--- config.mk ---
export PLATFORM = asap7
export DESIGN_NAME = board_move_writer
export DESIGN_NICKNAME = d
export VERILOG_FILES = /design/src/rtl/board_move_writer.sv
export SDC_FILE = /design/constraint.sdc
export NUM_CORES = 1
export LEC_CHECK = 0
export BUFFER_PORTS_ARGS = -buffer_cell BUFx2_ASAP7_75t_R
export CORE_MARGIN = 1.5
export CORE_UTILIZATION = 35
export CORNER = BC
export CTS_CLUSTER_DIAMETER = 40
export DETAILED_ROUTE_END_ITERATION = 16
export PLACE_DENSITY = 0.54
export SYNTH_ARGS = -nofsm -noshare
export SYNTH_HDL_FRONTEND = slang
export SYNTH_SLANG_ARGS = --single-unit
--- constraint.sdc ---
# times in ps, capacitances in fF
create_clock -name clk -period 450 [get_ports clk]
set_input_delay 22.5 -clock clk [delete_from_list [all_inputs] [get_ports clk]]
set_output_delay 22.5 -clock clk [all_outputs]
set_load 5 [all_outputs]
--- src/rtl/board_move_writer.sv ---
// board_move_writer: accepts player moves, checks legality, writes the board,
// hands each written cell to an external win checker and sweeps the board clear
// on new_game. Optional single-level undo is built when BOARD_MOVE_UNDO_EN is defined.
module board_move_writer #(
  parameter int unsigned BOARD_SIZE = 10
) (
  input  logic       clk,
  input  logic       rst,
  input  logic       move_valid,
  input  logic [3:0] move_x,
  input  logic [3:0] move_y,
  output logic       move_ready,
  output logic       move_accept,
  output logic       move_reject,
  output logic [1:0] reject_code,
  output logic [3:0] recent_x,
  output logic [3:0] recent_y,
  output logic [1:0] piece_type,
  output logic       check_req,
  input  logic       win_in,
  input  logic [3:0] rd_x,
  input  logic [3:0] rd_y,
  output logic [1:0] rd_piece,
  output logic [1:0] turn,
  output logic [6:0] move_count,
  output logic       game_over,
  output logic [1:0] winner,
  input  logic       new_game,
  input  logic       undo_req
);

  localparam logic [6:0] FULL_COUNT = 7'(BOARD_SIZE * BOARD_SIZE);
  localparam logic [3:0] LAST_ROW   = 4'(BOARD_SIZE - 1);

  typedef enum logic [1:0] {ST_IDLE, ST_CHECK, ST_DONE, ST_CLEAR} state_t;

  state_t     state, state_d;
  logic [1:0] board [BOARD_SIZE][BOARD_SIZE];
  logic [3:0] clr_row;
  logic       in_range;
  logic [1:0] target_piece;
  logic       undo_ok;
  logic       do_write, do_reject, do_undo;
  logic       start_clear, clear_row, sweep_done;
  logic       check_win, check_draw, check_next;
  logic [1:0] reject_code_d;

  assign in_range    = (32'(move_x) < BOARD_SIZE) && (32'(move_y) < BOARD_SIZE);
  assign move_accept = check_req;

`ifdef BOARD_MOVE_UNDO_EN
  logic undo_avail;

  assign undo_ok = undo_req && (move_count != 7'd0) && undo_avail;

  // One level of undo: armed by a write, spent by an undo or a fresh game
  always_ff @(posedge clk) begin
    if (rst) begin
      undo_avail <= 1'b0;
    end else if (start_clear || do_undo) begin
      undo_avail <= 1'b0;
    end else if (do_write) begin
      undo_avail <= 1'b1;
    end
  end
`else
  logic unused_undo;

  assign unused_undo = undo_req;
  assign undo_ok     = 1'b0;
`endif

  // Cell lookups for the move target and the shared read port (00 off-board)
  always_comb begin
    target_piece = 2'b00;
    rd_piece     = 2'b00;
    for (int y = 0; y < BOARD_SIZE; y++) begin
      for (int x = 0; x < BOARD_SIZE; x++) begin
        if (4'(y) == move_y && 4'(x) == move_x) target_piece = board[y][x];
        if (4'(y) == rd_y && 4'(x) == rd_x) rd_piece = board[y][x];
      end
    end
  end

  // State register
  always_ff @(posedge clk) begin
    if (rst) state <= ST_IDLE;
    else     state <= state_d;
  end

  // Next-state and datapath strobes; new_game pre-empts everything
  always_comb begin
    state_d       = state;
    do_write      = 1'b0;
    do_reject     = 1'b0;
    do_undo       = 1'b0;
    start_clear   = 1'b0;
    clear_row     = 1'b0;
    sweep_done    = 1'b0;
    check_win     = 1'b0;
    check_draw    = 1'b0;
    check_next    = 1'b0;
    reject_code_d = 2'b00;
    move_ready    = (state == ST_IDLE) && !new_game;
    if (new_game) begin
      state_d     = ST_CLEAR;
      start_clear = 1'b1;
    end else begin
      case (state)
        ST_IDLE: begin
          if (undo_ok) begin
            do_undo = 1'b1;
          end else if (move_valid) begin
            if (!in_range) begin
              do_reject     = 1'b1;
              reject_code_d = 2'b01;
            end else if (target_piece != 2'b00) begin
              do_reject     = 1'b1;
              reject_code_d = 2'b10;
            end else begin
              do_write = 1'b1;
              state_d  = ST_CHECK;
            end
          end
        end
        ST_CHECK: begin
          if (win_in) begin
            check_win = 1'b1;
            state_d   = ST_DONE;
          end else if (move_count == FULL_COUNT) begin
            check_draw = 1'b1;
            state_d    = ST_DONE;
          end else begin
            check_next = 1'b1;
            state_d    = ST_IDLE;
          end
        end
        ST_DONE: state_d = ST_DONE;
        ST_CLEAR: begin
          clear_row = 1'b1;
          if (clr_row == LAST_ROW) begin
            sweep_done = 1'b1;
            state_d    = ST_IDLE;
          end
        end
        default: state_d = ST_IDLE;
      endcase
    end
  end

  // Board storage: reset wipes every cell, sweep clears a row, move/undo touch one cell
  always_ff @(posedge clk) begin
    for (int y = 0; y < BOARD_SIZE; y++) begin
      for (int x = 0; x < BOARD_SIZE; x++) begin
        if (rst || (clear_row && 4'(y) == clr_row)) begin
          board[y][x] <= 2'b00;
        end else if (do_write && 4'(y) == move_y && 4'(x) == move_x) begin
          board[y][x] <= turn;
        end else if (do_undo && 4'(y) == recent_y && 4'(x) == recent_x) begin
          board[y][x] <= 2'b00;
        end
      end
    end
  end

  // Game bookkeeping and registered status pulses
  always_ff @(posedge clk) begin
    if (rst) begin
      clr_row     <= 4'd0;
      recent_x    <= 4'd0;
      recent_y    <= 4'd0;
      piece_type  <= 2'b00;
      turn        <= 2'b01;
      move_count  <= 7'd0;
      game_over   <= 1'b0;
      winner      <= 2'b00;
      check_req   <= 1'b0;
      move_reject <= 1'b0;
      reject_code <= 2'b00;
    end else begin
      move_reject <= do_reject;
      reject_code <= reject_code_d;
      check_req   <= (state_d == ST_CHECK);
      if (start_clear)    clr_row <= 4'd0;
      else if (clear_row) clr_row <= clr_row + 4'd1;
      if (do_write) begin
        recent_x   <= move_x;
        recent_y   <= move_y;
        piece_type <= turn;
        move_count <= move_count + 7'd1;
      end else if (do_undo) begin
        move_count <= move_count - 7'd1;
        turn       <= {turn[0], turn[1]};
      end else if (check_win) begin
        game_over <= 1'b1;
        winner    <= piece_type;
      end else if (check_draw) begin
        game_over <= 1'b1;
        winner    <= 2'b11;
      end else if (check_next) begin
        turn <= {turn[0], turn[1]};
      end else if (sweep_done) begin
        turn       <= 2'b01;
        move_count <= 7'd0;
        game_over  <= 1'b0;
        winner     <= 2'b00;
      end
    end
  end

endmodule

### Word level (Yosys, flattened, before mapping)

Memory sizes are Yosys's and may differ from the RTL's.
Index checks and enable logic that the tools add are counted.

* register bits: 32
* RAM bits: 200
* bits of input ports: 22
* output and inout port bits: 30
* logic and storage cells: 1197
* memories: 1

* add/sub/neg operators: 2
* $lt $le $gt $ge: 2
* eq/ne operators: 55
* muxes and demuxes: 669
* bitwise logic cells: 106
* reduce and logical (&&, ||, !) cells: 349

Memory list
* board: depth 10, bits a word 20, rd ports 10, clocked after memory_dff 0, write ports 10, line 38 `logic [1:0] board [BOARD_SIZE][BOARD_SIZE];`

Operators with widths (number)
* $mux W2: 314
* $mux W1: 349
* $logic_and A1 B1 Y1: 322
* $or A1 B1 Y1: 100
* $eq A3 B4 Y1 const A: 20
* $eq A2 B4 Y1 const A: 10
* $eq A4 B4 Y1 const A: 10
* $mux W7: 5
* $eq A1 B4 Y1 const A: 5
* $logic_not A4 Y1: 5
* $logic_or A1 B1 Y1: 10
* $lt A4 B4 Y1 const B: 2
* $pmux W2 S4: 1
* $reduce_and A4 Y1: 2
* $add A7 B1 Y7 const B: 1
* $eq A7 B7 Y1 const B: 1
* $ne A2 B2 Y1 const B: 3
* $not A1 Y1: 6
* $reduce_bool A2 Y1: 3
* $reduce_or A5 Y1: 1
* $add A4 B1 Y4 const B: 1
* $eq A2 B1 Y1 const B: 2
* $eq A2 B2 Y1 const B: 2
* $eq A4 B4 Y1 const B: 1
* 7 further kinds: 7

### Longest topological paths before layout

Gate-level depths: netlist of the first run.

* depth in word-level cells: 114
* depth in mapped cells: 19

### Worst setup path after synthesis of the first run

OpenSTA, ideal clock, no wires.

* kind: input -> output
* start point: input rd_y[0]
* end point: output rd_piece[0]
* arrival: 359.4 ps
* required time: 427.5 ps
* path slack: 68.1 ps
* stages: 15
* path buffers: 2
* cells stage by stage: BUFx3 > INVx1 > OR4x1 > BUFx2 > OA33x2 > OA211x2 > OA211x2 > OA222x2 > OA211x2 > OA211x2 > OA21x2 > AO21x1 > AO222x2 > AO32x1 > NAND3x1

* longest elaborated chain between the ends: 102
* elaborated cells on any way between the ends: 210

Ends and longest elaborated chain
* from (decl): line 22 `input logic [3:0] rd_y,`
* $logic_not A4 Y1: line 80 `if (4'(y) == rd_y && 4'(x) == rd_x) rd_piece = board[y][x];`
* $logic_and A1 B1 Y1: line 80
* $mux W2 (99 in a row): line 80
* $mux W2 *: line 80
* to (decl): line 23 `output logic [1:0] rd_piece,`

Every way passes the cells marked *; elsewhere a longest branch is shown, timed or not.

### Final worst setup path of the first run

* start point: input rd_x[3]
* end point: output rd_piece[0]

* longest elaborated chain between the ends: 102
* elaborated cells on any way between the ends: 210

Ends and longest elaborated chain
* from (decl): line 21 `input logic [3:0] rd_x,`
* $logic_not A4 Y1: line 80
* $logic_and A1 B1 Y1: line 80
* $mux W2 (99 in a row): line 80
* $mux W2 *: line 80

Marked as above.

==> flow_metrics.tcl, run 1 <==
set metrics [dict create \
    syn-num-nets 1490 \
    crit_type "in2out" \
    yosys.cell_types.count 43 \
    die_h_um 26.8 \
    postCtsHoldBufs 22 \
    cts.sinks 232 \
    n_antenna_cell 0 \
    grt_max_degree 33 \
    seq_area_frac_synth 0.342 \
    maxCapViolations 0 \
    clkTransAtPathRegs_ps 13 \
    peakVddDrop_mv 4.95 \
    cts_max_level 1 \
    outcome "complete, no violations" \
    synthArstFlopShare 0 \
    drive_above_1_share 0.354 \
    fmax_mhz 2300 \
    routedWlPerCell_um 3.72 \
    ctsResizeCount 0 \
    rsz0062_at_grt "false" \
    power_w 0.00163 \
    skew_ps 8.24 \
    critical_path.startpoint_type "input pin" \
    yosys_warnings 1 \
    via_per_inst 9.76 \
    arrival_ps 412 \
    start_util 0.355 \
    dieArea_um2 717 \
    wl_m3_um 2930 \
    cts_max_path_buffers 3 \
    total_leakage_power_nw 140 \
    wl_m4_um 682 \
    rows 87 \
    synth_top_cell_area_share 0.342 \
    cts_tree "done" \
    dp_hpwl_um 4440 \
    power_density_mw_per_mm2 7780 \
    timing.slew.headroom 0.463 \
    cts_made_buffers 15 \
    io_buffers 50 \
    wl_um 6200 \
    cp_max_fo 9 \
    wl_m2_um 2470 \
    hold_path_class "in2reg" \
    grt_overflow 0 \
    highest_layer "M5" \
    synthCells 1468 \
    fin_crit_ps 434 \
    final_max_slew_viol_count 0 \
    synthTopCellsByArea "DFFHQNx1 (34%), OAI22x1 (14%), OA22x2 (7.1%)" \
    fin_crit_sh 0.965 \
    synth_commonest_cells "DFFHQNx1 (232), OAI22x1 (185), OR3x1 (131), BUFx2 (127), AO21x1 (97)" \
    placed_cells 1618 \
    drt-initial-drc-count 499 \
    nets 1505 \
    die_x_um 26.8 \
    crit_path_end_kind "output pin" \
    drc 0 \
    vias 16300 \
    gp_congestion 0.613 \
    synth.most_common_cell "DFFHQNx1" \
    synthesis.area_um2 198 \
    grt_pass1_wl_um 8810 \
    yosys.area.top_type "DFFHQNx1" \
    grt_pass1_vias 13700 \
    final_cells 1665 \
    drtAntennaViolNets 0 \
    first_pass_iters 4 \
    syn_to_final_growth_pct 6.09 \
    clk_latency_ps 68 \
    syn_avg_cell_area_um2 0.135 \
    track_usage 0.100 \
    final_hold_viol_count 0 \
    core_um2 558 \
    synth_top_flop_cell "DFFHQNx1" \
    cp.required_ps 428 \
    synth-seq-cells 232 \
    num_io_pins 52 \
    tns_ps 0 \
    cts_root_buf "BUFx8" \
    post-cts-setup-buffers 0 \
    setup-violations-final 0 \
    tightest_slew_ps 172 \
]
[cell type report]
type / count / area, um2
repair buffers: 159 / 14.0
fillers: 2622 / 348
inverters: 72 / 3.21
flip-flops and latches: 232 / 67.7
multi-input cells: 1003 / 114
clock buffers: 20 / 5.63
clock inverters: 5 / 0.816
well taps: 174 / 5.07
[report_power, final]
part,total [W],switching [W],internal (W)
registers,0.000786,0.00000501,0.000781
clock network,0.000677,0.000312,0.000365
logic,0.000172,0.000118,0.0000539
[state kept, by name (all words and copies together) (netlist names), 2 cells and up]
name,cells
board,200
clr_row,4
move_count,7
piece_type,2
recent_x,4
recent_y,4
reject_code,2
state,2
turn,2
winner,2
[cell families (layout without fill, tap and decap cells)]
group,count (synthesis),after routing,synth area share
XOR/XNOR,3,3,0.00243
buffers and inverters,233,256,0.0843
AO/OA/AOI/OAI,578,578,0.374
AND/OR/NAND/NOR,422,422,0.197
flip-flops,232,232,0.342
[critical path, cell delays in order]
cell and delay, ps:
BUFx2 19, OR2x6 28, OR3x1 40, OA22x2 27
OA211x2 25, OA222x2 23, OA211x2 28, OA222x2 22
OA211x2 23, OA211x2 22, OA21x2 17, AO21x1 15
AO222x2 30, AO32x1 27, NAND3x1 16, BUFx2 22
[per-layer routing]
layer / track usage / up-vias
M5: 0.0149 / 0
M3: 0.198 / 1220
M7: 0 / -
M1: - / 5637
M2: 0.247 / 9277
M4: 0.0260 / 120
M6: 0 / 0
[final timing paths]
check,startpoint,end,slack [ps],cells past startpoint
setup reg to reg,board[4][7],board[4][11],75,15
hold reg to reg,board[4][5],board[4][5],38,1
hold / removal,move_y[0],recent_y[0],6,3
setup / recovery,rd_x[3],rd_piece[0],16,16
[layout by cell type, fill, tap and decap left out, types with 11 or more instances in the layout]
| cell | instances |
|---|---|
| AND2x2 | 32 |
| BUFx3 | 67 |
| NOR2x1 | 26 |
| OR2x2 | 43 |
| OA21x2 | 52 |
| OR3x2 | 20 |
| BUFx2 | 74 |
| BUFx16f | 12 |
| OA22x2 | 96 |
| AND4x1 | 28 |
| OAI22x1 | 185 |
| DFFHQNx1 | 232 |
| NAND2x1 | 34 |
| AO21x1 | 97 |
| BUFx6f | 20 |
| OR3x1 | 131 |
| OR4x1 | 53 |
| OA222x2 | 15 |
| INVx1 | 70 |
| AO221x1 | 11 |
| AND3x1 | 44 |
| OA211x2 | 56 |
| AOI21x1 | 28 |
| OA33x2 | 17 |
[per-stage QoR]
step	worst slack [ps]	utilization	hold WS (ps)	cell area, um2
CTS	17.2	0.376	0.986	210
global placement	21.4	0.362	37.1	202
floorplan	68.1	-	32.2	198
detailed placement	22.0	0.362	37.3	202
global route	9.95	0.376	1.20	210
finish	15.9	0.376	5.62	210
(Power assumes the default switching activity.)
==> run 2: changes to the inputs <==
- ABC_AREA: default -> 1
==> flow_metrics.tcl, run 2 <==
set metrics [dict create \
    rsz0062_at_grt "true" \
    multiInputGateArea_um2 224 \
    whs_ps 7.94 \
    wl_um 8560 \
    io_buffers 50 \
    max_stage_delay_ps 40 \
    setup-violations-final 223 \
    fin_crit_ps 564 \
    track_usage 0.0936 \
    drive_above_1_share 0.315 \
    grt_pass1_vias 21700 \
    cts_max_path_buffers 3 \
    outcome "finished with violations" \
    crit_buf_inv 3 \
    yosys_warnings 1 \
    highest_layer "M6" \
    fmax_mhz 1770 \
    fin_crit_sh 1.25 \
    grt_overflow 0 \
    stdcell_area_um2 374 \
    synth_top_cell_area_share 0.266 \
    crit_path_end_kind "output pin" \
    cts_tree "done" \
    gp_congestion 0.580 \
    placed_cell_area_um2 345 \
    cts_max_level 1 \
    syn_avg_cell_area_um2 0.126 \
    hold_path_class "in2reg" \
    seqCellArea_um2 67.7 \
    synthCells 2479 \
    cp_max_fo 2 \
    wl_m2_um 3440 \
    dp_hpwl_um 6210 \
    n_antenna_cell 0 \
    nets 2814 \
    mostFrequentLayoutCells "NAND3x1 (438), INVx1 (422), BUFx3 (310)" \
    synth-seq-cells 232 \
    drt-initial-drc-count 388 \
    dieArea_mm2 0.00108 \
    p_clk_frac 0.387 \
    p_comb_frac 0.179 \
    pre_cts_ws_ps -149 \
    grt_max_degree 71 \
    seq_area_frac_synth 0.216 \
    synth_commonest_cells "NAND3x1 (520), INVx1 (426), NAND2x1 (303), DFFHQNx1 (232), AND3x1 (156)" \
    maxCapViolations 0 \
    peakVddDrop_mv 3.98 \
    intPower_w 0.00125 \
    core_um2 889 \
    top_regs "board x200, move_count x7" \
    p_seq_frac 0.434 \
    wl_m4_um 711 \
    slowest_stage "DFFHQNx1" \
    path_delay_family "simple AND/OR/NAND/NOR gates" \
    power_density_mw_per_mm2 4820 \
    yosys.area.top_type "NAND3x1" \
    min_delay_path_depth 4 \
    yosys.cell_types.count 39 \
    cts_root_buf "BUFx8" \
    total_leakage_power_nw 260 \
    vias 23000 \
    drtAntennaViolNets 0 \
    synth.most_common_cell "NAND3x1" \
    syn_to_final_growth_pct 19.4 \
    r2r_cells 42 \
    path_depth 31 \
    final_max_slew_viol_count 0 \
    arrival_ps 542 \
    drc 0 \
    largest_reg_flops 200 \
    clk_latency_ps 71 \
    synthTopCellsByArea "NAND3x1 (27%), DFFHQNx1 (22%), NAND2x1 (8.5%)" \
    grt_pass1_wl_um 12700 \
    largest-register "board" \
    p_sw_frac 0.310 \
    syn-num-nets 2501 \
    p_switching_w 0.000559 \
    clkTransAtPathRegs_ps 14 \
    die_h_um 32.9 \
    routedWlPerCell_um 2.78 \
    num_io_pins 52 \
    n_fill_cell 4261 \
    critical_path.startpoint_type "flip-flop" \
    die_x_um 32.9 \
    tns_ps -22096 \
    via_per_inst 7.49 \
    skew_ps 9.53 \
    violations "negative setup slack" \
    synthArstFlopShare 0 \
    tightest_slew_ps 214 \
    timing.slew.headroom 0.331 \
    cts.sinks 232 \
    synth_top_flop_cell "DFFHQNx1" \
    finalWorstSetupSlack_ps -114 \
    synthesis.area_um2 314 \
    crit_type "reg2out" \
    first_pass_iters 6 \
    final_hold_viol_count 0 \
    start_util 0.353 \
    cts_made_buffers 16 \
    layout_commonest_cell "NAND3x1" \
    cp.required_ps 428 \
    rows 110 \
    wl_m3_um 4300 \
]
## run 2: tightest hold or removal path, stage by stage
cell and delay (ps):
BUFx2 11, BUFx2 13, AND3x1 21, AND3x1 19
## run 2: area by class of cell
cell class	instances	area share
Sequential cell	232	0.181
Tap cell	276	0.0215
Clock inverter	5	0.00206
Inverter	428	0.0504
Clock buffer	23	0.0154
Multi-Input combinational cell	1642	0.598
Timing Repair Buffer	472	0.131
## run 2: power by group through the flow
stage                     Sequential [W]  Combinational, W  Clock, W
after floorplan                 0.000809          0.000212         0
after global placement          0.000810          0.000269         0
after detailed placement        0.000810          0.000271         0
after CTS                       0.000785          0.000315  0.000705
after global routing            0.000783          0.000333  0.000728
final                           0.000783          0.000323  0.000699
## run 2: logic make-up (layout without fill, tap and decap cells)
kind of cell              count (synthesis)  after routing  synth area share
AOI/OAI and AO/OA                       224            224            0.0838
xor gates and xnor gates                  3              3           0.00153
buffers and inverters                   605            928             0.111
DFF                                     232            232             0.216
and+or+nand+nor                        1415           1415             0.588
## run 2: per-layer routing
metal  GRT usage  vias up
M2         0.228    13200
M7             0        -
M1             -     8662
M6             0        0
M5       0.00895        4
M4        0.0158       87
M3         0.197     1099
## run 2: path summary, 6_finish.rpt
check | from | to | slack [ps]
hold reg to reg | recent_y[1] | recent_y[1] | 41
setup / recovery | board[0][9] | rd_piece[1] | -114
hold / removal | move_valid | check_req | 8
setup reg to reg | board[0][9] | board[7][13] | -111
## run 2: timing repair
| item | in CTS | in global routing |
|---|---|---|
| setup endpoints to repair | 223 | 223 |
| setup buffers | 28 | 7 |
| pin swaps | 238 | 33 |
| gates cloned | 6 | 0 |
| resized for setup | 159 | 26 |
| hold buffers | 27 | 0 |
| endpoints found under the hold margin | 23 | 0 |
## run 2: metrics by stage
step / power [W] / instances / util
after floorplan: 0.00102 / 2479 / -
after global placement: 0.00108 / 2986 / 0.388
after detailed placement: 0.00108 / 2986 / 0.388
after CTS: 0.00180 / 3072 / 0.417
after global routing: 0.00184 / 3078 / 0.421
final: 0.00181 / 3078 / 0.421
==> run 3: changes to the inputs <==
- TNS_END_PERCENT: default -> 30
==> flow_metrics.tcl, run 3 (synthesis gave the netlist of run 2 again) <==
set metrics [dict create \
    outcome "finished with violations" \
    violations "negative setup slack" \
    total_leakage_power_nw 249 \
    p_seq_frac 0.439 \
    clkTransAtPathRegs_ps 15 \
    whs_ps 7.69 \
    cts.sinks 232 \
    hold_path_class "in2reg" \
    io_buffers 50 \
    clk_latency_ps 70 \
    critical_path.startpoint_type "flip-flop" \
    rsz0062_at_grt "true" \
    timing.slew.headroom 0.262 \
    p_switching_w 0.000539 \
    skew_ps 7.69 \
    layout_commonest_cell "NAND3x1" \
    top_regs "board x200, move_count x7" \
    p_sw_frac 0.302 \
    wl_um 8580 \
    power_density_mw_per_mm2 4890 \
    peakVddDrop_mv 3.67 \
    largest-register "board" \
    max_stage_delay_ps 41 \
    num_io_pins 52 \
    drtAntennaViolNets 0 \
    final_max_slew_viol_count 0 \
    cts_made_buffers 16 \
    final_hold_viol_count 0 \
    syn_to_final_growth_pct 16.6 \
    cp_max_fo 2 \
    finalWorstSetupSlack_ps -121 \
    fin_crit_sh 1.27 \
    grt_pass1_vias 21800 \
    routedWlPerCell_um 2.81 \
    tns_ps -22984 \
    largest_reg_flops 200 \
    start_util 0.353 \
    tightest_slew_ps 236 \
    first_pass_iters 6 \
    grt_overflow 0 \
    dieArea_mm2 0.00108 \
    grt_max_degree 47 \
    drt-initial-drc-count 438 \
    p_clk_frac 0.391 \
    slowest_stage "DFFHQNx1" \
    n_antenna_cell 0 \
    core_um2 889 \
    arrival_ps 548 \
    via_per_inst 7.58 \
    maxCapViolations 0 \
    cts_max_level 1 \
    rows 110 \
    gp_congestion 0.600 \
    die_h_um 32.9 \
    cts_root_buf "BUFx8" \
    die_x_um 32.9 \
    vias 23100 \
    dp_hpwl_um 6340 \
    mostFrequentLayoutCells "NAND3x1 (454), INVx1 (423), BUFx3 (311)" \
    p_comb_frac 0.169 \
    cts_max_path_buffers 3 \
    setup-violations-final 223 \
    crit_type "reg2out" \
    cp.required_ps 428 \
    intPower_w 0.00125 \
    cts_tree "done" \
    grt_pass1_wl_um 12800 \
    drc 0 \
    nets 2788 \
    drive_above_1_share 0.296 \
    fin_crit_ps 571 \
    crit_path_end_kind "output pin" \
    fmax_mhz 1750 \
    track_usage 0.0940 \
]
## run 3: power by group through the flow
stage | Combinational (W) | Clock [W] | Sequential [W]
after floorplan | 0.000212 | 0 | 0.000809
after global routing | 0.000312 | 0.000727 | 0.000783
after detailed placement | 0.000270 | 0 | 0.000810
final | 0.000302 | 0.000698 | 0.000784
after global placement | 0.000269 | 0 | 0.000810
after CTS | 0.000296 | 0.000703 | 0.000785
## run 3: path summary, 6_finish.rpt
| path | start | to | slack [ps] | cells past startpoint |
|---|---|---|---|---|
| max | board[0][7] | rd_piece[1] | -121 | 31 |
| min reg2reg | recent_x[3] | recent_x[3] | 41 | 1 |
| min | move_x[2] | reject_code[0] | 8 | 5 |
| max reg2reg | board[0][9] | board[0][17] | -114 | 42 |
## run 3: through the flow
step	utilization	cells	setup WS, ps	total power (W)	area (um2)
after floorplan	-	2479	-88.1	0.00102	315
after global placement	0.387	2985	-144	0.00108	344
after detailed placement	0.387	2985	-146	0.00108	344
after CTS	0.408	3046	-119	0.00178	362
after global routing	0.411	3050	-136	0.00182	365
final	0.411	3050	-121	0.00179	365
## run 3: timing repair
| action | 4_1_cts | 5_1_grt |
|---|---|---|
| pin swaps | 94 | 55 |
| hold endpoints to repair | 21 | 0 |
| setup endpoints to repair | 223 | 223 |
| hold buffers | 25 | 0 |
| gates resized for setup | 88 | 25 |
| setup buffers | 9 | 4 |
| cloned | 3 | 0 |
## run 3: worst max-delay path, delay by kind of cell (launching register included)
kind | cells | cell delay, ps
simple gates | 12 | 205
compound gates | 16 | 178
buf+inv | 3 | 49
flops | 1 | 41
## run 3: final cells by class
class / instances / area (um2)
inverter: 428 / 18.9
fill: 4213 / 523
tap: 276 / 8.05
multi-input combinational: 1642 / 221
clock buffer: 24 / 6.05
clock inverter: 2 / 0.452
sequential: 232 / 67.7
timing repair buffer: 446 / 43.8
## run 3: routing by layer
| metal | GRT usage | vias to the layer above | wire length [um] |
|---|---|---|---|
| M1 | - | 8626 | - |
| M5 | 0.00914 | 0 | 92 |
| M6 | 0 | 0 | 0 |
| M3 | 0.200 | 1199 | 4350 |
| M2 | 0.226 | 13200 | 3370 |
| M7 | 0 | - | 0 |
| M4 | 0.0170 | 70 | 760 |
